The PDK used here is IHP SG13G2 with a modified .lib file: the timing, capacitance and power values were changed, while the .lef, .gds and wire RC files are unchanged. All results below are for the modified .lib, and differ from what the original PDK gives.

==> src/rtl/nadajnik_wyjsc_pkg.sv <==
// Shared constants for the serial output stage: frame width, bit counter
// width and FSM state encodings.
package nadajnik_wyjsc_pkg;

  localparam int RAMKA_W = 64;
  localparam int BIT_W   = 6;

  localparam logic [2:0] S_BEZCZYNNY = 3'd0;
  localparam logic [2:0] S_NISKI     = 3'd1;
  localparam logic [2:0] S_WYSOKI    = 3'd2;
  localparam logic [2:0] S_ZATRZASK  = 3'd3;
  localparam logic [2:0] S_KONIEC    = 3'd4;

  typedef enum logic [2:0] {
    BEZCZYNNY = S_BEZCZYNNY,
    NISKI     = S_NISKI,
    WYSOKI    = S_WYSOKI,
    ZATRZASK  = S_ZATRZASK,
    KONIEC    = S_KONIEC
  } stan_t;

endpackage

==> src/rtl/nadajnik_wyjsc_rejestr_przesuwny.sv <==
// Parallel-load, shift-left register; load wins over shift, zeros (or si)
// enter at bit 0.
module rejestr_przesuwny #(
  parameter int W = 64
) (
  input  logic         zegar,
  input  logic         rst_n,
  input  logic         ce,
  input  logic         load,
  input  logic         si,
  input  logic [W-1:0] d,
  output logic [W-1:0] q
);

  always_ff @(posedge zegar or negedge rst_n) begin
    if (!rst_n)    q <= '0;
    else if (load) q <= d;
    else if (ce)   q <= {q[W-2:0], si};
  end

endmodule

==> src/rtl/nadajnik_wyjsc.sv <==
// Serial output stage: snapshots Q0..Q7 and shifts the 64-bit frame MSB
// first into an external 74HC595 chain, then strobes rclk.
module nadajnik_wyjsc
  import nadajnik_wyjsc_pkg::*;
#(
  parameter int DZIELNIK = 4
) (
  input  logic       zegar,
  input  logic       rst_n,
  input  logic [7:0] in0,
  input  logic [7:0] in1,
  input  logic [7:0] in2,
  input  logic [7:0] in3,
  input  logic [7:0] in4,
  input  logic [7:0] in5,
  input  logic [7:0] in6,
  input  logic [7:0] in7,
  input  logic       start,
  output logic       sck,
  output logic       sdo,
  output logic       rclk,
  output logic       zajety,
  output logic       gotowe
);

  localparam int DZ_W = (DZIELNIK > 1) ? $clog2(DZIELNIK) : 1;
  localparam logic [DZ_W-1:0] DZ_MAX = DZ_W'(DZIELNIK - 1);

  generate
    if (DZIELNIK < 1) begin : g_zly_dzielnik
      $error("nadajnik_wyjsc: DZIELNIK must be >= 1");
    end
  endgenerate

  stan_t              stan, nast;
  logic [DZ_W-1:0]    licz_dz;
  logic [BIT_W-1:0]   licz_bit;
  logic [RAMKA_W-1:0] ostatnio;
  logic [RAMKA_W-1:0] ramka;
  logic [RAMKA_W-1:0] migawka;
  logic               pierwszy;
  logic               oczekuje;
  logic               wyzwol;
  logic               dz_koniec;
  logic               laduj;
  logic               przesun;

  assign ramka     = {in7, in6, in5, in4, in3, in2, in1, in0};
  assign wyzwol    = start | oczekuje | pierwszy | (ramka != ostatnio);
  assign dz_koniec = (licz_dz == DZ_MAX);

  always_ff @(posedge zegar or negedge rst_n) begin
    if (!rst_n) stan <= BEZCZYNNY;
    else        stan <= nast;
  end

  always_comb begin
    nast    = stan;
    laduj   = 1'b0;
    przesun = 1'b0;
    case (stan)
      BEZCZYNNY: if (wyzwol) begin
        nast  = NISKI;
        laduj = 1'b1;
      end
      NISKI:     if (dz_koniec) nast = WYSOKI;
      WYSOKI:    if (dz_koniec) begin
        przesun = 1'b1;
        nast    = (licz_bit == '0) ? ZATRZASK : NISKI;
      end
      ZATRZASK:  if (dz_koniec) nast = KONIEC;
      KONIEC:    nast = BEZCZYNNY;
      default:   nast = BEZCZYNNY;
    endcase
  end

  // Divider restarts at every phase boundary so each phase lasts DZIELNIK cycles.
  always_ff @(posedge zegar or negedge rst_n) begin
    if (!rst_n) begin
      licz_dz <= '0;
    end else if (stan == NISKI || stan == WYSOKI || stan == ZATRZASK) begin
      licz_dz <= dz_koniec ? '0 : licz_dz + 1'b1;
    end else begin
      licz_dz <= '0;
    end
  end

  always_ff @(posedge zegar or negedge rst_n) begin
    if (!rst_n) begin
      licz_bit <= '0;
      ostatnio <= '0;
      pierwszy <= 1'b1;
      oczekuje <= 1'b0;
    end else begin
      if (laduj) begin
        licz_bit <= BIT_W'(RAMKA_W - 1);
        ostatnio <= ramka;
        pierwszy <= 1'b0;
        oczekuje <= 1'b0;
      end else begin
        if (przesun) licz_bit <= licz_bit - 1'b1;
        if (start && stan != BEZCZYNNY) oczekuje <= 1'b1;
      end
    end
  end

  // Outputs are registered from the next state so they line up with stan.
  always_ff @(posedge zegar or negedge rst_n) begin
    if (!rst_n) begin
      sck    <= 1'b0;
      rclk   <= 1'b0;
      zajety <= 1'b0;
      gotowe <= 1'b0;
    end else begin
      sck    <= (nast == WYSOKI);
      rclk   <= (nast == ZATRZASK);
      zajety <= (nast != BEZCZYNNY);
      gotowe <= (nast == KONIEC);
    end
  end

  rejestr_przesuwny #(.W(RAMKA_W)) u_migawka (
    .zegar (zegar),
    .rst_n (rst_n),
    .ce    (przesun),
    .load  (laduj),
    .si    (1'b0),
    .d     (ramka),
    .q     (migawka)
  );

  // sdo is the snapshot MSB; it only moves on load or on the sck fall.
  assign sdo = migawka[RAMKA_W-1];

endmodule

==> config.mk <==
export PLATFORM = ihp-sg13g2
export DESIGN_NAME = nadajnik_wyjsc
export DESIGN_NICKNAME = d
export VERILOG_FILES = /design/src/rtl/nadajnik_wyjsc_pkg.sv /design/src/rtl/nadajnik_wyjsc_rejestr_przesuwny.sv /design/src/rtl/nadajnik_wyjsc.sv
export SDC_FILE = /design/constraint.sdc
export NUM_CORES = 1
export LEC_CHECK = 0
export BUFFER_PORTS_ARGS = -buffer_cell sg13g2_buf_2
export CORE_MARGIN = 20
export CORE_UTILIZATION = 55
export DETAILED_ROUTE_END_ITERATION = 16
export GPL_TIMING_DRIVEN = 1
export LIB_FILES = /design/modified/sg13g2_stdcell_typ_1p20V_25C.lib
export MAX_ROUTING_LAYER = Metal4
export PLACE_DENSITY_LB_ADDON = 0.3
export SLEW_MARGIN = 25
export SYNTH_ARGS = -nofsm -noshare
export SYNTH_HDL_FRONTEND = slang
export SYNTH_SLANG_ARGS = --single-unit
==> constraint.sdc <==
create_clock -name zegar -period 3.2 [get_ports zegar]
set_clock_uncertainty 0.2 [all_clocks]
set_input_delay 0 -clock zegar [delete_from_list [all_inputs] [get_ports zegar]]
set_output_delay 0 -clock zegar [all_outputs]
set_load 0.05 [all_outputs]
==> ihp-sg13g2_excerpts/config.mk <==
# From ihp-sg13g2/config.mk (excerpt)
# A value set with ?= is a default, which the design's own settings replace.
export DONT_USE_CELLS += \
sg13g2_lgcp_1 \
sg13g2_sighold \
sg13g2_slgcp_1 \
sg13g2_dfrbp_2
export IO_PLACER_V ?= Metal2
export IO_PLACER_H ?= Metal3
export CORE_MARGIN ?= 17.5
export PLACE_DENSITY ?= 0.65
export MIN_ROUTING_LAYER    ?= Metal2
export MAX_ROUTING_LAYER    ?= Metal5
==> ihp-sg13g2_excerpts/tech.lef <==
# From ihp-sg13g2/lef/sg13g2_tech.lef (excerpt)
LAYER Metal1
  TYPE ROUTING ;
  DIRECTION HORIZONTAL ;
  PITCH 0.42 ;
  WIDTH 0.16 ;
END Metal1
LAYER Metal2
  TYPE ROUTING ;
  DIRECTION VERTICAL ;
  PITCH 0.48 ;
  WIDTH 0.20 ;
END Metal2
LAYER Metal3
  TYPE ROUTING ;
  DIRECTION HORIZONTAL ;
  PITCH 0.42 ;
  WIDTH 0.20 ;
END Metal3
LAYER Metal4
  TYPE ROUTING ;
  DIRECTION VERTICAL ;
  PITCH 0.48 ;
  WIDTH 0.20 ;
END Metal4
LAYER Metal5
  TYPE ROUTING ;
  DIRECTION HORIZONTAL ;
  PITCH 0.42 ;
  WIDTH 0.20 ;
END Metal5
# From ihp-sg13g2/lef/sg13g2_stdcell.lef (excerpt)
SITE CoreSite
  CLASS CORE ;
  SIZE 0.48 BY 3.78 ;
END CoreSite
==> ihp-sg13g2_excerpts/setRC.tcl <==
# From ihp-sg13g2/setRC.tcl (excerpt)
# kohm/um and pF/um, for estimates until the routed wires are extracted.
set_layer_rc -layer Metal2 -resistance 2.53519E-03 -capacitance 1.69121E-04
set_layer_rc -layer Metal3 -resistance 1.54329E-03 -capacitance 1.82832E-04
set_layer_rc -layer Metal4 -resistance 6.31424E-04 -capacitance 1.66454E-04
set_layer_rc -layer Metal5 -resistance 6.84051E-04 -capacitance 8.57431E-05
set_wire_rc -signal -resistance 2.07259E-03 -capacitance 1.73072E-04
set_wire_rc -clock -resistance 2.48603E-03 -capacitance 1.44812E-04
==> ihp-sg13g2_excerpts/modified/cells.lib <==
/* modified .lib (not the original values) */
/* An excerpt, not the whole library; the values are the modified ones that the flow read. Cells:
   for some kinds of gate, the type with the most total area after synthesis of run 1. It also
   covers part of the worst setup path after synthesis of run 1. Delay tables are given for some
   arcs of that path, cut to the rows and columns near its slews and loads. Where several tables fit
   an arc's edges, the slowest sets its delay; tables that set no delay on this path are left out.
   Further tables are examples, with their first few index points only. Everything else is left out.
   */
/* /design/modified/sg13g2_stdcell_typ_1p20V_25C.lib (modified) */
library (sg13g2_stdcell_typ_1p20V_25C) {
  delay_model : table_lookup;
  capacitive_load_unit (1,pf);
  leakage_power_unit : "1pW";
  time_unit : "1ns";
  voltage_unit : "1V";
  input_threshold_pct_fall : 50;
  input_threshold_pct_rise : 50;
  nom_voltage : 1.2;
  output_threshold_pct_fall : 50;
  output_threshold_pct_rise : 50;
  slew_lower_threshold_pct_fall : 20;
  slew_lower_threshold_pct_rise : 20;
  slew_upper_threshold_pct_fall : 80;
  slew_upper_threshold_pct_rise : 80;
  power_lut_template (POWER_7x7ds1) {
    variable_1 : input_transition_time;
    variable_2 : total_output_net_capacitance;
  }
  lu_table_template (TIMING_DELAY_7x7ds1) {
    variable_1 : input_net_transition;
    variable_2 : total_output_net_capacitance;
  }
  power_lut_template (passive_POWER_7x1ds1) {
    variable_1 : input_transition_time;
  }
  cell (sg13g2_a21oi_1) {
    area : 9.072;
    cell_leakage_power : 132.793;
    pin (Y) {
      direction : "output";
      function : "!((A1*A2)+B1)";
      timing () {
        related_pin : "A1";
        timing_sense : negative_unate;
        timing_type : combinational;
        cell_rise (TIMING_DELAY_7x7ds1) {
          index_1 ("0.0186, 0.0966");
          index_2 ("0.001, 0.0234");
          values ( \
            "0.0623906, 0.237675", \
            "0.0966216, 0.280845" \
          );
        }
      }
    }
    pin (A1) {
      direction : "input";
      capacitance : 0.00226044;
      rise_capacitance : 0.00223944;
      fall_capacitance : 0.00228144;
    }
    pin (A2) {
      direction : "input";
      capacitance : 0.00228712;
      rise_capacitance : 0.00232187;
      fall_capacitance : 0.00225237;
    }
    pin (B1) {
      direction : "input";
      capacitance : 0.00215872;
      rise_capacitance : 0.0022116;
      fall_capacitance : 0.00210584;
    }
  }
  cell (sg13g2_and2_1) {
    area : 9.072;
    cell_leakage_power : 82.566;
    pin (X) {
      direction : "output";
      function : "(A*B)";
      timing () {
        related_pin : "A";
        timing_sense : positive_unate;
        timing_type : combinational;
        cell_rise (TIMING_DELAY_7x7ds1) {
          index_1 ("0.0186, 0.0966, 0.174");
          index_2 ("0.001, 0.0234, 0.039");
          values ( \
            "0.08022, 0.163449, 0.21633", \
            "0.11917, 0.203576, 0.256365", \
            "0.144729, 0.230136, 0.283198" \
          );
        }
      }
    }
    pin (A) {
      direction : "input";
      capacitance : 0.00223745;
      rise_capacitance : 0.00223905;
      fall_capacitance : 0.00223585;
    }
    pin (B) {
      direction : "input";
      capacitance : 0.00223179;
      rise_capacitance : 0.00227876;
      fall_capacitance : 0.00218481;
    }
  }
  cell (sg13g2_buf_4) {
    area : 14.5152;
    pin (X) {
      direction : "output";
      function : "A";
      timing () {
        related_pin : "A";
        timing_sense : positive_unate;
        timing_type : combinational;
        cell_fall (TIMING_DELAY_7x7ds1) {
          index_1 ("0.0186, 0.0966");
          index_2 ("0.001, 0.0936");
          values ( \
            "0.057449, 0.116514", \
            "0.0918575, 0.151851" \
          );
        }
      }
    }
    pin (A) {
      direction : "input";
      capacitance : 0.00329491;
      rise_capacitance : 0.00343469;
      fall_capacitance : 0.00315515;
    }
  }
  cell (sg13g2_buf_8) {
    area : 23.5872;
    cell_leakage_power : 664.982;
    pin (X) {
      direction : "output";
      function : "A";
    }
    pin (A) {
      direction : "input";
      capacitance : 0.00762354;
      rise_capacitance : 0.00775088;
      fall_capacitance : 0.00749622;
    }
  }
  cell (sg13g2_dfrbpq_1) {
    area : 48.9888;
    cell_leakage_power : 306.31;
    pin (Q) {
      direction : "output";
      function : "IQ";
      timing () {
        related_pin : "CLK";
        timing_sense : non_unate;
        timing_type : rising_edge;
        cell_fall (TIMING_DELAY_7x7ds1) {
          index_1 ("0.0186, 0.0966");
          index_2 ("0.039, 0.0648, 0.108, 0.18");
          values ( \
            "0.275416, 0.339971, 0.447992, 0.627662", \
            "0.318211, 0.382732, 0.490583, 0.670774" \
          );
        }
      }
    }
    pin (CLK) {
      direction : "input";
      capacitance : 0.00279738;
      rise_capacitance : 0.00299904;
      fall_capacitance : 0.0025621;
      internal_power () {
        rise_power (passive_POWER_7x1ds1) {
          index_1 ("0.0186, 0.0966");
          values ( \
            "0.00740136, 0.00714254" \
          );
        }
      }
    }
    pin (D) {
      direction : "input";
      capacitance : 0.00143382;
      rise_capacitance : 0.00142363;
      fall_capacitance : 0.00144402;
    }
    pin (RESET_B) {
      direction : "input";
      capacitance : 0.00513753;
      rise_capacitance : 0.00514756;
      fall_capacitance : 0.00512916;
    }
    ff (IQ,IQN) {
      clear : "RESET_B'";
      clocked_on : "CLK";
      next_state : "D";
    }
  }
  cell (sg13g2_inv_1) {
    area : 5.4432;
    cell_leakage_power : 47.2524;
    pin (Y) {
      direction : "output";
      function : "!(A)";
      timing () {
        related_pin : "A";
        timing_sense : negative_unate;
        timing_type : combinational;
        cell_rise (TIMING_DELAY_7x7ds1) {
          index_1 ("0.0186, 0.0966, 0.174");
          index_2 ("0.001, 0.0234, 0.039");
          values ( \
            "0.0287906, 0.118856, 0.179392", \
            "0.0557668, 0.178331, 0.241279", \
            "0.069243, 0.225442, 0.295732" \
          );
        }
      }
    }
    pin (A) {
      direction : "input";
      capacitance : 0.00246601;
      rise_capacitance : 0.00251051;
      fall_capacitance : 0.00242151;
    }
  }
  cell (sg13g2_mux2_1) {
    area : 18.144;
    cell_leakage_power : 229.095;
    pin (X) {
      direction : "output";
      function : "(!S*A0)+(S*A1)";
      timing () {
        related_pin : "A0";
        timing_sense : positive_unate;
        timing_type : combinational;
        cell_rise (TIMING_DELAY_7x7ds1) {
          index_1 ("0.0186, 0.0966, 0.174");
          index_2 ("0.001, 0.0234");
          values ( \
            "0.068431, 0.1296", \
            "0.0991918, 0.160649", \
            "0.120124, 0.182355" \
          );
        }
      }
      internal_power () {
        related_pin : "S";
        rise_power (POWER_7x7ds1) {
          index_1 ("0.0186, 0.0966, 0.174");
          index_2 ("0.001, 0.0234, 0.039");
          values ( \
            "0.00707988, 0.00737675, 0.0073982", \
            "0.00700864, 0.00729045, 0.007336", \
            "0.0069843, 0.00721089, 0.00725894" \
          );
        }
      }
    }
    pin (A0) {
      direction : "input";
      capacitance : 0.00297519;
      rise_capacitance : 0.00302062;
      fall_capacitance : 0.00292975;
    }
    pin (A1) {
      direction : "input";
      capacitance : 0.00308653;
      rise_capacitance : 0.00313178;
      fall_capacitance : 0.00304128;
    }
    pin (S) {
      direction : "input";
      capacitance : 0.00540383;
      rise_capacitance : 0.00545335;
      fall_capacitance : 0.00535431;
    }
  }
  cell (sg13g2_nand2b_2) {
    area : 14.5152;
    pin (Y) {
      direction : "output";
      function : "!(!A_N*B)";
      timing () {
        related_pin : "A_N";
        timing_sense : positive_unate;
        timing_type : combinational;
        cell_fall (TIMING_DELAY_7x7ds1) {
          index_1 ("0.0186, 0.0966, 0.174");
          index_2 ("0.001, 0.0468");
          values ( \
            "0.092635, 0.207056", \
            "0.134626, 0.249294", \
            "0.163393, 0.279473" \
          );
        }
      }
    }
    pin (A_N) {
      direction : "input";
      capacitance : 0.0020677;
      rise_capacitance : 0.00209816;
      fall_capacitance : 0.00203724;
    }
    pin (B) {
      direction : "input";
      capacitance : 0.00527872;
      rise_capacitance : 0.00536588;
      fall_capacitance : 0.00519156;
    }
  }
  cell (sg13g2_nand4_1) {
    area : 10.8864;
    cell_leakage_power : 113.549;
    pin (Y) {
      direction : "output";
      function : "!(A*B*C*D)";
    }
    pin (A) {
      direction : "input";
      capacitance : 0.00269877;
      rise_capacitance : 0.00272832;
      fall_capacitance : 0.00266921;
    }
    pin (B) {
      direction : "input";
      capacitance : 0.00282972;
      rise_capacitance : 0.00292056;
      fall_capacitance : 0.00273887;
    }
    pin (C) {
      direction : "input";
      capacitance : 0.00284733;
      rise_capacitance : 0.00295011;
      fall_capacitance : 0.00274454;
    }
    pin (D) {
      direction : "input";
      capacitance : 0.00281938;
      rise_capacitance : 0.00293399;
      fall_capacitance : 0.00270477;
    }
  }
  cell (sg13g2_nor2b_2) {
    area : 12.7008;
    pin (Y) {
      direction : "output";
      function : "!(A+!B_N)";
      timing () {
        related_pin : "B_N";
        timing_sense : positive_unate;
        timing_type : combinational;
        cell_rise (TIMING_DELAY_7x7ds1) {
          index_1 ("0.174, 0.3294, 0.6408");
          index_2 ("0.001, 0.0468");
          values ( \
            "0.238274, 0.467319", \
            "0.300545, 0.532276", \
            "0.386707, 0.626" \
          );
        }
      }
    }
    pin (A) {
      direction : "input";
      capacitance : 0.00402687;
      rise_capacitance : 0.00413787;
      fall_capacitance : 0.00391588;
    }
    pin (B_N) {
      direction : "input";
      capacitance : 0.00190313;
      rise_capacitance : 0.00193476;
      fall_capacitance : 0.0018715;
    }
  }
  cell (sg13g2_nor4_1) {
    area : 10.8864;
    cell_leakage_power : 74.8213;
    pin (Y) {
      direction : "output";
      function : "!(A+B+C+D)";
    }
    pin (A) {
      direction : "input";
      capacitance : 0.00212059;
      rise_capacitance : 0.0020962;
      fall_capacitance : 0.00214497;
    }
    pin (B) {
      direction : "input";
      capacitance : 0.00213213;
      rise_capacitance : 0.00212565;
      fall_capacitance : 0.00213861;
    }
    pin (C) {
      direction : "input";
      capacitance : 0.00211035;
      rise_capacitance : 0.00212018;
      fall_capacitance : 0.00210052;
    }
    pin (D) {
      direction : "input";
      capacitance : 0.00201114;
      rise_capacitance : 0.00207637;
      fall_capacitance : 0.00194592;
    }
  }
  cell (sg13g2_o21ai_1) {
    area : 9.072;
    cell_leakage_power : 87.3816;
    pin (Y) {
      direction : "output";
      function : "!((A1+A2)*B1)";
      timing () {
        related_pin : "A1";
        timing_sense : negative_unate;
        timing_type : combinational;
        cell_rise (TIMING_DELAY_7x7ds1) {
          index_1 ("0.0186, 0.0966");
          index_2 ("0.001, 0.0234");
          values ( \
            "0.0695152, 0.232572", \
            "0.0991622, 0.266273" \
          );
        }
      }
    }
    pin (A1) {
      direction : "input";
      capacitance : 0.00293325;
      rise_capacitance : 0.00301384;
      fall_capacitance : 0.00285266;
    }
    pin (A2) {
      direction : "input";
      capacitance : 0.00290632;
      rise_capacitance : 0.00306896;
      fall_capacitance : 0.00274368;
    }
    pin (B1) {
      direction : "input";
      capacitance : 0.00279238;
      rise_capacitance : 0.00287067;
      fall_capacitance : 0.00271409;
    }
  }
  cell (sg13g2_or3_1) {
    area : 12.7008;
    cell_leakage_power : 89.0038;
    pin (X) {
      direction : "output";
      function : "(A+B+C)";
      timing () {
        related_pin : "C";
        timing_sense : positive_unate;
        timing_type : combinational;
        cell_fall (TIMING_DELAY_7x7ds1) {
          index_1 ("0.0186, 0.0966, 0.174");
          index_2 ("0.001, 0.0234, 0.039");
          values ( \
            "0.161075, 0.267925, 0.322848", \
            "0.202066, 0.309847, 0.364337", \
            "0.235042, 0.344691, 0.399857" \
          );
        }
      }
    }
    pin (A) {
      direction : "input";
      capacitance : 0.00199756;
      rise_capacitance : 0.0020057;
      fall_capacitance : 0.00198942;
    }
    pin (B) {
      direction : "input";
      capacitance : 0.00194628;
      rise_capacitance : 0.00197457;
      fall_capacitance : 0.00191798;
    }
    pin (C) {
      direction : "input";
      capacitance : 0.00185037;
      rise_capacitance : 0.00192453;
      fall_capacitance : 0.00177622;
    }
  }
  cell (sg13g2_xnor2_1) {
    area : 14.5152;
    cell_leakage_power : 239.563;
    pin (Y) {
      direction : "output";
      function : "!(A^B)";
      timing () {
        related_pin : "B";
        timing_sense : positive_unate;
        timing_type : combinational;
        when : "A";
        cell_rise (TIMING_DELAY_7x7ds1) {
          index_1 ("0.0186, 0.0966, 0.174");
          index_2 ("0.001, 0.0234, 0.039");
          values ( \
            "0.10415, 0.206391, 0.271887", \
            "0.153506, 0.258053, 0.324158", \
            "0.186169, 0.292083, 0.358505" \
          );
        }
      }
      internal_power () {
        related_pin : "B";
        rise_power (POWER_7x7ds1) {
          index_1 ("0.0186, 0.0966, 0.174");
          index_2 ("0.001, 0.0234, 0.039");
          values ( \
            "0.00914786, 0.00910984, 0.0089023", \
            "0.00876009, 0.00894139, 0.00889733", \
            "0.00876651, 0.00895742, 0.00889418" \
          );
        }
      }
    }
    pin (A) {
      direction : "input";
      capacitance : 0.00511583;
      rise_capacitance : 0.00514603;
      fall_capacitance : 0.00508563;
    }
    pin (B) {
      direction : "input";
      capacitance : 0.00463036;
      rise_capacitance : 0.00464975;
      fall_capacitance : 0.00461098;
    }
  }
}
# results with the modified .lib
# Use of the excerpt's cells after synthesis of run 1
[synth_cell_usage]
columns = ["lib_cell", "count", "total_area_um2"]
rows = [
  ["dfrbpq_1", 144, 7054.4],
  ["mux2_1", 192, 3483.6],
  ["xnor2_1", 60, 870.9],
  ["buf_8", 13, 306.6],
  ["nand4_1", 13, 141.5],
  ["nor4_1", 6, 65.3],
  ["o21ai_1", 5, 45.4],
  ["buf_4", 2, 29.0],
  ["a21oi_1", 2, 18.1],
  ["inv_1", 3, 16.3],
  ["nand2b_2", 1, 14.5],
  ["nor2b_2", 1, 12.7],
  ["or3_1", 1, 12.7],
  ["and2_1", 1, 9.1],
  ["types not in the excerpt (11)", 54, 549.8],
  ["all cells", 498, 12630.0],
]

# Slew, load and delay along the worst setup path after synthesis of run 1
# OpenSTA, ideal clock, no wires.
[synth_path_start]
path_type = "reg2reg"
launch_clk_at_ns = 0.0000
[synth_path_arcs]
columns = ["lib_cell", "arc", "edges", "input_slew_ns", "load_cap_pF", "cell_delay_ns", "out_arrival_ns"]
rows = [
  ["dfrbpq_1", "CLK to Q", "rise to fall", 0.0000, 0.0649, 0.3301, 0.3301],
  ["buf_16", "A to X", "fall to fall", 0.2287, 0.0199, 0.1296, 0.4597],
  ["nand2b_2", "A_N to Y", "fall to fall", 0.0266, 0.0058, 0.1089, 0.5686],
  ["or3_1", "C to X", "fall to fall", 0.0481, 0.0032, 0.1869, 0.7555],
  ["buf_4", "A to X", "fall to fall", 0.0500, 0.0195, 0.0831, 0.8387],
  ["nor3_2", "C to Y", "fall to rise", 0.0283, 0.0149, 0.1888, 1.0275],
  ["nor2b_2", "B_N to Y", "rise to rise", 0.2179, 0.0046, 0.2742, 1.3016],
  ["xnor2_1", "B to Y", "rise to rise", 0.0745, 0.0029, 0.1484, 1.4500],
  ["nand2_1", "B to Y", "rise to fall", 0.0970, 0.0014, 0.0680, 1.5181],
]
[synth_path_end]
arrival_time_ns = 1.5181
required_ns = 2.8613
setup_slack_ns = 1.3432

# results with the modified .lib
==> flow_metrics.py, run 1 <==
metrics = {
    "status": {
        "outcome": "finished, violations left",
        "violations": "max-fanout violations",
    },
    "grt": {
        "grt_pass1_vias": 5113,
        "grt_pass1_wl_um": 35300,
        "overflow": 0,
        "grt_max_degree": 17,
        "grt_util_all_layers_pct": 11.7,
        "antenna_found_initial": 0,
    },
    "clocking": {
        "insertion_delay_ps": 320,
        "cts_buffer_depth": 3,
        "htree_levels": 5,
        "cts_setup_buffers": 0,
        "cts_root_buf": "buf_8",
        "clkSinkCount": 144,
        "clkTransAtPathRegs_ps": 20,
        "cts-resized-gates": 0,
        "cts_made_buffers": 49,
        "cts_tree": "done",
        "holdBufCountCts": 71,
    },
    "logic_synthesis": {
        "synth_seq_area_share_pct": 55.9,
        "syn_inst": 498,
        "synth_top_cells_by_area": "dfrbpq_1 56%, mux2_1 28%, xnor2_1 6.9%, buf_8 2.4%, xor2_1 1.1%",
        "synth_top_cell_area_share_pct": 55.9,
        "synth_compound_area_share_pct": 0.503,
        "synth_area_leader_cell": "dfrbpq_1",
        "syn_avg_cell_area_um2": 25.4,
        "yosys_register_bits": 144,
        "synth_area_um2": 12600,
        "synth_comb_area_leader": "multiplexers",
        "synth_nets": 565,
        "yosys.area_share.simple_pct": 4.27,
        "synth_top_flop_cell": "dfrbpq_1",
        "synth-xor-area-share_pct": 8.04,
        "synthDistinctLibCells": 25,
        "synth_mux_area_share_pct": 27.6,
        "yosysWarnings": 1,
    },
    "detailed_routing": {
        "post-route-drc-count": 0,
        "drtPass1Iterations": 5,
        "wl_um": 22300,
        "ant_nets": 0,
        "route.metal3.wl_um": 9320,
        "wl_metal4_um": 430,
        "wl_metal2_um": 12500,
        "vias": 4463,
        "drt_iter0_markers": 164,
        "vias_per_cell": 6.06,
        "post_drt_wl_per_cell_um": 30.3,
    },
    "sta": {
        "tightestPinTransition_ps": 451,
        "tns_ps": 0,
        "period_minus_slack_ps": 2560,
        "setup_viol": 0,
        "rsz0062_at_grt": "no",
        "final-max-slew-violation-count": 0,
        "relSlewSlack_pct": 82.0,
        "drv_fanout": 1,
        "post-route-period-util_pct": 80.1,
        "fmaxAchievable_ghz": 0.390,
        "hold_viol": 0,
    },
    "die": {
        "start_util_pct": 56.7,
        "rows": 39,
        "die_height_um": 192,
        "io_pins": 72,
        "core_um2": 22300,
        "tap_cells": 0,
        "die_area_um2": 36700,
        "die_w_um": 192,
    },
    "critical_path": {
        "worstReg2RegEnd": "ostatnio[42]",
        "worstPathRequired_ps": 3180,
        "setup.worst_path.class": "reg -> reg",
        "r2r_start": "ostatnio[50]",
        "end_kind": "flop",
        "cp.arrival_ps": 2540,
        "ff2ff_path_depth": 8,
        "rrSetupSlack_ps": 640,
        "cp_max_fo": 8,
        "cp-start-kind": "flop",
    },
    "power_and_ir_drop": {
        "power_w": 0.00429,
        "intPower_w": 0.00359,
        "p_seq_share_pct": 37.9,
        "peakVddDrop_mv": 3.93,
        "p_per_area_nw_per_um2": 266,
        "comb_power_share_pct": 3.9,
        "pwr-share-clk_pct": 58.2,
        "total_leakage_power_nw": 517,
        "switching_share_pct": 16.2,
        "switchingPower_w": 0.000694,
    },
    "layout": {
        "n_antenna_cell": 0,
        "nets": 789,
        "design_area_um2": 16100,
        "final_cells": 736,
        "area_growth_pct": 27.7,
        "final_cell_mix": "192 x mux2_1, 144 x dfrbpq_1, 75 x buf_2, 71 x dlygate4sd3_1, 60 x xnor2_1",
        "final_common_cell": "mux2_1",
        "drive_above_1_share_pct": 19.6,
    },
    "worst_hold_path": {
        "min_to": "ostatnio[50]",
        "holdPathStages": 3,
        "hold_start": "in6[2]",
        "hp-class": "in -> reg",
    },
    "placed_design": {
        "gp_congestion": 0.631,
        "post_dp_cell_area_um2": 13200,
        "dp.cells": 600,
        "numPortBuffers": 71,
        "dp.final_hpwl_um": 16000,
    },
    "job": {
        "max_cap_violations": 0,
    },
}
## worst max path at each step
stage | startpoint | endpoint | slack (ps) | cells past startpoint
finish | ostatnio[50] | ostatnio[42] | 640 | 8
global route | ostatnio[50] | ostatnio[42] | 320 | 8
global placement | ostatnio[50] | u_migawka.q[48] | 720 | 8
CTS | ostatnio[50] | ostatnio[44] | 590 | 8
floorplan | gotowe | licz_bit[3] | 1340 | 8
detailed placement | ostatnio[50] | ostatnio[21] | 670 | 8
## final cells by class
cell class / instances / area (um^2)
Sequential cell: 144 / 7050
Fill cell: 830 / 6160
Multi-Input combinational cell: 325 / 5100
Timing Repair Buffer: 199 / 2220
Clock buffer: 65 / 1740
Inverter: 3 / 16.3
## state kept, by name, summed over array words and instances, names as in the netlist, 2 cells and up
signal	flops
licz_dz	2
u_migawka.q	64
stan	2
licz_bit	6
ostatnio	64
## cell families (layout without fill, tap and decap cells)
family                    Yosys count  count (layout)
AOI/OAI and AO/OA                   7               7
muxes                             192             192
and+or+nand+nor                    56              56
xor gates and xnor gates           70              70
buffers and inverters              29             267
DFF                               144             144
## critical path, stage by stage (launching register included)
cell	delay, ps
dfrbpq_1	210
xnor2_1	280
nand4_1	210
nor4_1	470
nand3_1	180
o21ai_1	240
buf_1	220
buf_1	240
mux2_1	190
## synthesized netlist by cell type, types with 2 or more instances
master    instances
buf_2             2
xor2_1           10
nor3_1            7
xnor2_1          60
inv_1             3
nand3_1           6
o21ai_1           5
buf_8            13
buf_1             8
nand4_1          13
dfrbpq_1        144
nand2_1           9
nor2_1            5
a21oi_1           2
nand2b_1          4
mux2_1          192
nor4_1            6
buf_4             2
## stage by stage
stage / hold slack [ps] / worst slack, ps / util (%)
detailed placement: -0.350 / 672 / 59.4
global route: 8.88 / 323 / 72.4
finish: 19.9 / 637 / 72.4
CTS: 0.0926 / 593 / 72.4
global placement: -2.95 / 724 / 59.4
floorplan: -90.4 / 1340 / -
## metal layers
| metal | vias to the layer above | part of all wire [%] | track usage [%] |
|---|---|---|---|
| Metal3 | 48 | 42 | 12.7 |
| Metal4 | 0 | 1.9 | 0.148 |
| Metal1 | 2343 | - | - |
| Metal2 | 2072 | 56 | 22.1 |
| Metal5 | - | 0 | - |
## power groups by stage
stage	clock [W]	sequential (W)	combinational [W]
3_5_place_dp	0	0.00164	0.000109
4_1_cts	0.00251	0.00162	0.000168
5_1_grt	0.00260	0.00162	0.000180
3_3_place_gp	0	0.00164	0.000107
6_report	0.00249	0.00162	0.000168
2_1_floorplan	0	0.00164	0.0000207
Note: power is estimated with default switching activity, not from simulation.
==> run 2, diff against run 1 <==
- CORE_UTILIZATION: 55 -> 53
- clock period: 3.2 -> 2.24 ns (I/O delays scaled with it)
# results with the modified .lib
==> run 2 against run 1 <==
The run still ends with max-fanout violations unresolved; combinational power is 58% higher; clock power is 43% higher; power is 44% higher; final area is 4.4% higher; final cell count is 4.2% higher; setup slack worse by 620 ps; critical path depth is 6 higher; register-to-register slack worse by 500 ps; global-route usage is 0.15 points lower; non-clock buffer count is 31 higher; sequential share of layout area is 1.8 points lower; wire length is 5.0% higher; highest routed layer unchanged.
==> flow_metrics.py, run 2 (synthesized netlist as in run 1, its figures left out) <==
metrics = {
    "sta": {
        "setup_viol": 0,
        "drv_fanout": 1,
        "period_minus_slack_ps": 2220,
        "tns_ps": 0,
        "fmaxAchievable_ghz": 0.451,
        "post-route-period-util_pct": 99.1,
        "tightestPinTransition_ps": 372,
        "relSlewSlack_pct": 85.2,
        "hold_viol": 0,
        "final-max-slew-violation-count": 0,
        "postLayoutSetupSlackWorst_ps": 20.5,
    },
    "placed_design": {
        "gp_congestion": 0.605,
        "dp.final_hpwl_um": 16600,
        "post_dp_cell_area_um2": 13600,
        "numPortBuffers": 71,
        "preCtsSetupSlack_ps": 46.9,
    },
    "critical_path": {
        "worst_path_largest_cell_delay_ps": 350,
        "path_delay_family": "buffers and inverters",
        "cp_max_fo": 8,
        "worstPathRequired_ps": 2230,
        "cp_common_cell": "buf_2",
        "setup.worst_path.class": "in -> reg",
        "cp.arrival_ps": 2210,
        "cp.buffers_inverters": 8,
        "crit_chain": "dlygate4sd3_1 > dlygate4sd3_1 > buf_2 > xnor2_1 > nand4_1 > buf_1 > nor4_2 > nand3_1 > o21ai_1 > buf_2 > buf_2 > buf_8 > buf_1 > mux2_1",
        "slowest_stage": "dlygate4sd3_1",
        "cp-start-kind": "input pin",
        "end_kind": "flop",
    },
    "layout": {
        "final_cell_mix": "192 x mux2_1, 143 x dfrbpq_1, 89 x dlygate4sd3_1, 85 x buf_2, 60 x xnor2_1",
        "nets": 820,
        "multiInputGateArea_um2": 5130,
        "fillers": 883,
        "largest_registers": "ostatnio: 64 flops, u_migawka.q: 64 flops, licz_bit: 6 flops",
        "area_growth_pct": 33.4,
        "drive_above_1_share_pct": 23.2,
        "final_common_cell": "mux2_1",
        "design_area_um2": 16800,
        "n_antenna_cell": 0,
        "regArea_um2": 7060,
    },
    "grt": {
        "grt_util_all_layers_pct": 11.6,
        "overflow": 0,
        "grt_pass1_wl_um": 35600,
        "grt_max_degree": 17,
        "grt_pass1_vias": 5185,
        "antenna_found_initial": 0,
    },
    "die": {
        "die_area_um2": 37800,
        "start_util_pct": 54.2,
        "io_pins": 72,
        "rows": 40,
        "core_um2": 23300,
        "tap_cells": 0,
        "die_w_um": 194,
        "die_height_um": 194,
    },
    "clocking": {
        "cts_buffer_depth": 3,
        "cts_root_buf": "buf_8",
        "cts_made_buffers": 49,
        "htree_levels": 5,
        "clkSinkCount": 144,
        "insertion_delay_ps": 330,
        "cts_tree": "done",
        "clkTransAtPathRegs_ps": 20,
    },
    "power_and_ir_drop": {
        "peakVddDrop_mv": 2.81,
        "p_per_area_nw_per_um2": 366,
        "total_leakage_power_nw": 543,
    },
    "detailed_routing": {
        "ant_nets": 0,
        "route.metal3.wl_um": 9570,
        "wl_metal4_um": 256,
        "post_drt_wl_per_cell_um": 30.5,
        "vias_per_cell": 6.13,
        "post-route-drc-count": 0,
        "vias": 4702,
        "drt_iter0_markers": 221,
        "wl_metal2_um": 13500,
        "wl_um": 23400,
        "drtPass1Iterations": 4,
    },
    "worst_hold_path": {
        "hp-class": "in -> reg",
    },
    "status": {
        "outcome": "finished, violations left",
        "violations": "max-fanout violations",
    },
    "job": {
        "max_cap_violations": 0,
    },
}
## run 2: through the flow
| stage | total power, W | utilization, % | hold WS, ps | std cells |
|---|---|---|---|---|
| after floorplan | 0.00237 | - | -90.4 | 498 |
| after global placement | 0.00249 | 58.2 | -1.22 | 612 |
| after detailed placement | 0.00250 | 58.2 | -0.510 | 612 |
| after CTS | 0.00614 | 70.3 | 0.596 | 744 |
| after global routing | 0.00632 | 72.3 | 2.60 | 767 |
| final | 0.00616 | 72.3 | 22.2 | 767 |
## run 2: tightest hold or removal path, stage by stage
cell,delay (ps)
dlygate4sd3_1,320
buf_2,80
mux2_1,80
## run 2: final timing paths
check                        startpoint               to  slack [ps]  cells after the start
max                              in0[3]  u_migawka.q[29]          20                     14
min                              in6[0]  u_migawka.q[48]          20                      3
max reg2reg                ostatnio[62]  u_migawka.q[29]         140                     10
min reg2reg                    pierwszy         pierwszy         120                      1
max in group asynchronous         rst_n      ostatnio[2]        1080                      5
min in group asynchronous         rst_n      licz_bit[0]          80                      2
## run 2: repair_timing
action	4_1_cts	5_1_grt
hold endpoints to repair	157	35
setup endpoints to repair	0	108
setup buffers	0	1
resized for setup	0	18
hold buffers	67	22
## run 2: routing by layer
metal | global-route usage [%] | vias to the layer above | part of all wire, %
Metal3 | 12.6 | 43 | 41
Metal2 | 21.9 | 2236 | 58
Metal4 | 0 | 0 | 1.1
Metal1 | - | 2423 | -
Metal5 | - | - | 0
## run 2: layout make-up
cell class | count | area share, %
clock buffer | 65 | 10.3
inverter | 3 | 0.0970
sequential | 144 | 41.9
multi-input combinational | 325 | 30.5
timing repair buffer | 230 | 17.2
## run 2: power by group
part | switching [W] | internal, W | total, W
registers | 0.0000000000000000000243 | 0.00232 | 0.00232
clock network | 0.000896 | 0.00267 | 0.00357
logic | 0.000107 | 0.000158 | 0.000265
total | 0.00100 | 0.00515 | 0.00616
==> run 3, diff against run 2 <==
- CORE_MARGIN: 20 -> 22
- CORE_UTILIZATION: 53 -> 55
- SKIP_LAST_GASP: default -> 1
- clock period: 2.24 -> 2.3 ns (I/O delays scaled with it)
# results with the modified .lib
==> run 3 against run 2 <==
The run still ends with max-fanout violations unresolved; final area fell by 3.2%; via count fell by 3.7%; combinational power fell by 13%; global-route usage fell by 0.29 points; sequential share of layout area rose by 1.4 points; wire length fell by 3.1%; critical endpoint is now ostatnio[3]; highest routed layer unchanged.
==> flow_metrics.py, run 3 (synthesized netlist as in run 1, its figures left out) <==
metrics = {
    "sta": {
        "relSlewSlack_pct": 84.8,
        "hold_viol": 0,
        "final-max-slew-violation-count": 0,
        "post-route-period-util_pct": 94.8,
        "drv_fanout": 1,
        "setup_viol": 0,
        "fmaxAchievable_ghz": 0.458,
        "period_minus_slack_ps": 2180,
        "tightestPinTransition_ps": 381,
        "tns_ps": 0,
        "rsz0062_at_grt": "no",
    },
    "detailed_routing": {
        "vias": 4529,
        "post_drt_wl_per_cell_um": 30.6,
        "post-route-drc-count": 0,
        "vias_per_cell": 6.13,
        "wl_metal4_um": 220,
        "drt_iter0_markers": 144,
        "ant_nets": 0,
        "wl_um": 22600,
        "route.metal3.wl_um": 9690,
        "drtPass1Iterations": 4,
        "wl_metal2_um": 12700,
    },
    "die": {
        "core_um2": 22300,
        "die_w_um": 196,
        "rows": 39,
        "io_pins": 72,
        "die_height_um": 196,
        "start_util_pct": 56.7,
        "tap_cells": 0,
        "die_area_um2": 38200,
    },
    "status": {
        "violations": "max-fanout violations",
        "outcome": "finished, violations left",
    },
    "layout": {
        "final_cell_mix": "192 x mux2_1, 144 x dfrbpq_1, 84 x buf_2, 68 x dlygate4sd3_1, 60 x xnor2_1",
        "area_growth_pct": 29.1,
        "largest_registers": "ostatnio: 64 flops, u_migawka.q: 64 flops, licz_bit: 6 flops",
        "final_common_cell": "mux2_1",
        "nets": 792,
        "n_antenna_cell": 0,
        "drive_above_1_share_pct": 22.5,
    },
    "clocking": {
        "cts_tree": "done",
        "htree_levels": 5,
        "clkTransAtPathRegs_ps": 20,
        "clkSinkCount": 144,
        "cts_setup_buffers": 0,
        "cts_buffer_depth": 3,
        "insertion_delay_ps": 320,
        "cts_root_buf": "buf_8",
        "cts_made_buffers": 49,
    },
    "worst_hold_path": {
        "hp-class": "in -> reg",
        "holdPathStages": 3,
        "hold_start": "in7[4]",
        "min_to": "u_migawka.q[60]",
    },
    "grt": {
        "grt_util_all_layers_pct": 11.3,
        "grt_pass1_wl_um": 35800,
        "antenna_found_initial": 0,
        "overflow": 0,
        "grt_max_degree": 17,
        "grt_pass1_vias": 5190,
    },
    "critical_path": {
        "ff2ff_path_depth": 9,
        "startpoint": "in2[0]",
        "end_kind": "flop",
        "rrSetupSlack_ps": 250,
        "cp-start-kind": "input pin",
        "worstPathRequired_ps": 2290,
        "r2r_start": "ostatnio[38]",
        "worstReg2RegEnd": "ostatnio[3]",
        "cp.arrival_ps": 2170,
        "setup.worst_path.class": "in -> reg",
        "cp_max_fo": 8,
    },
    "placed_design": {
        "gp_congestion": 0.630,
        "dp.final_hpwl_um": 16300,
        "numPortBuffers": 71,
    },
    "job": {
        "max_cap_violations": 0,
    },
    "power_and_ir_drop": {
        "power_w": 0.00598,
        "peakVddDrop_mv": 4.37,
        "p_per_area_nw_per_um2": 367,
        "total_leakage_power_nw": 507,
    },
}
==> run 3: metal layers <==
layer | vias up | share of wire [%] | global-route usage (%)
Metal5 | - | 0 | -
Metal4 | 0 | 0.97 | 0
Metal3 | 41 | 43 | 12.6
Metal2 | 2126 | 56 | 21.0
Metal1 | 2362 | - | -
==> run 3: power by group <==
group	switching (W)	total, W	internal [W]
logic	0.0000988	0.000230	0.000131
registers	0.0000000000000000000242	0.00226	0.00226
clock network	0.000884	0.00349	0.00260
==> run 3: final cells by class <==
class / instances / area [um^2]
sequential: 144 / 7050
timing repair buffer: 202 / 2370
multi-input combinational: 325 / 5130
fill: 831 / 5980
inverter: 3 / 16.3
clock buffer: 65 / 1740
==> run 3: worst max-delay path, stage by stage <==
cell	delay [ps]
dlygate4sd3_1	330
dlygate4sd3_1	350
buf_2	80
xnor2_1	180
nand4_1	190
nor4_2	250
nand3_1	120
o21ai_1	180
buf_8	120
buf_2	80
buf_4	120
mux2_1	160
==> run 3: worst max-delay path by stage <==
stage                       to
6_report           ostatnio[3]
3_3_place_gp   u_migawka.q[49]
2_1_floorplan      licz_bit[3]
3_5_place_dp   u_migawka.q[42]
4_1_cts        u_migawka.q[42]
5_1_grt            ostatnio[3]
==> run 3: repair_timing <==
item / CTS / global route
hold buffers: 68 / 0
gates resized for setup: 0 / 7
hold endpoints to repair: 167 / 0
endpoints found under the setup margin: 0 / 119
==> run 3: through the flow <==
step                      area [um^2]  cells  hold slack, ps  worst slack [ps]  util (%)
final                           16300    739            19.3               119      73.2
after global routing            16300    739           0.838              2.76      73.2
after CTS                       16300    739            2.02              36.8      73.0
after detailed placement        13400    606           0.861              57.2      60.2
after global placement          13400    606           -1.60              24.3      60.2
after floorplan                 12600    498           -90.4               443         -
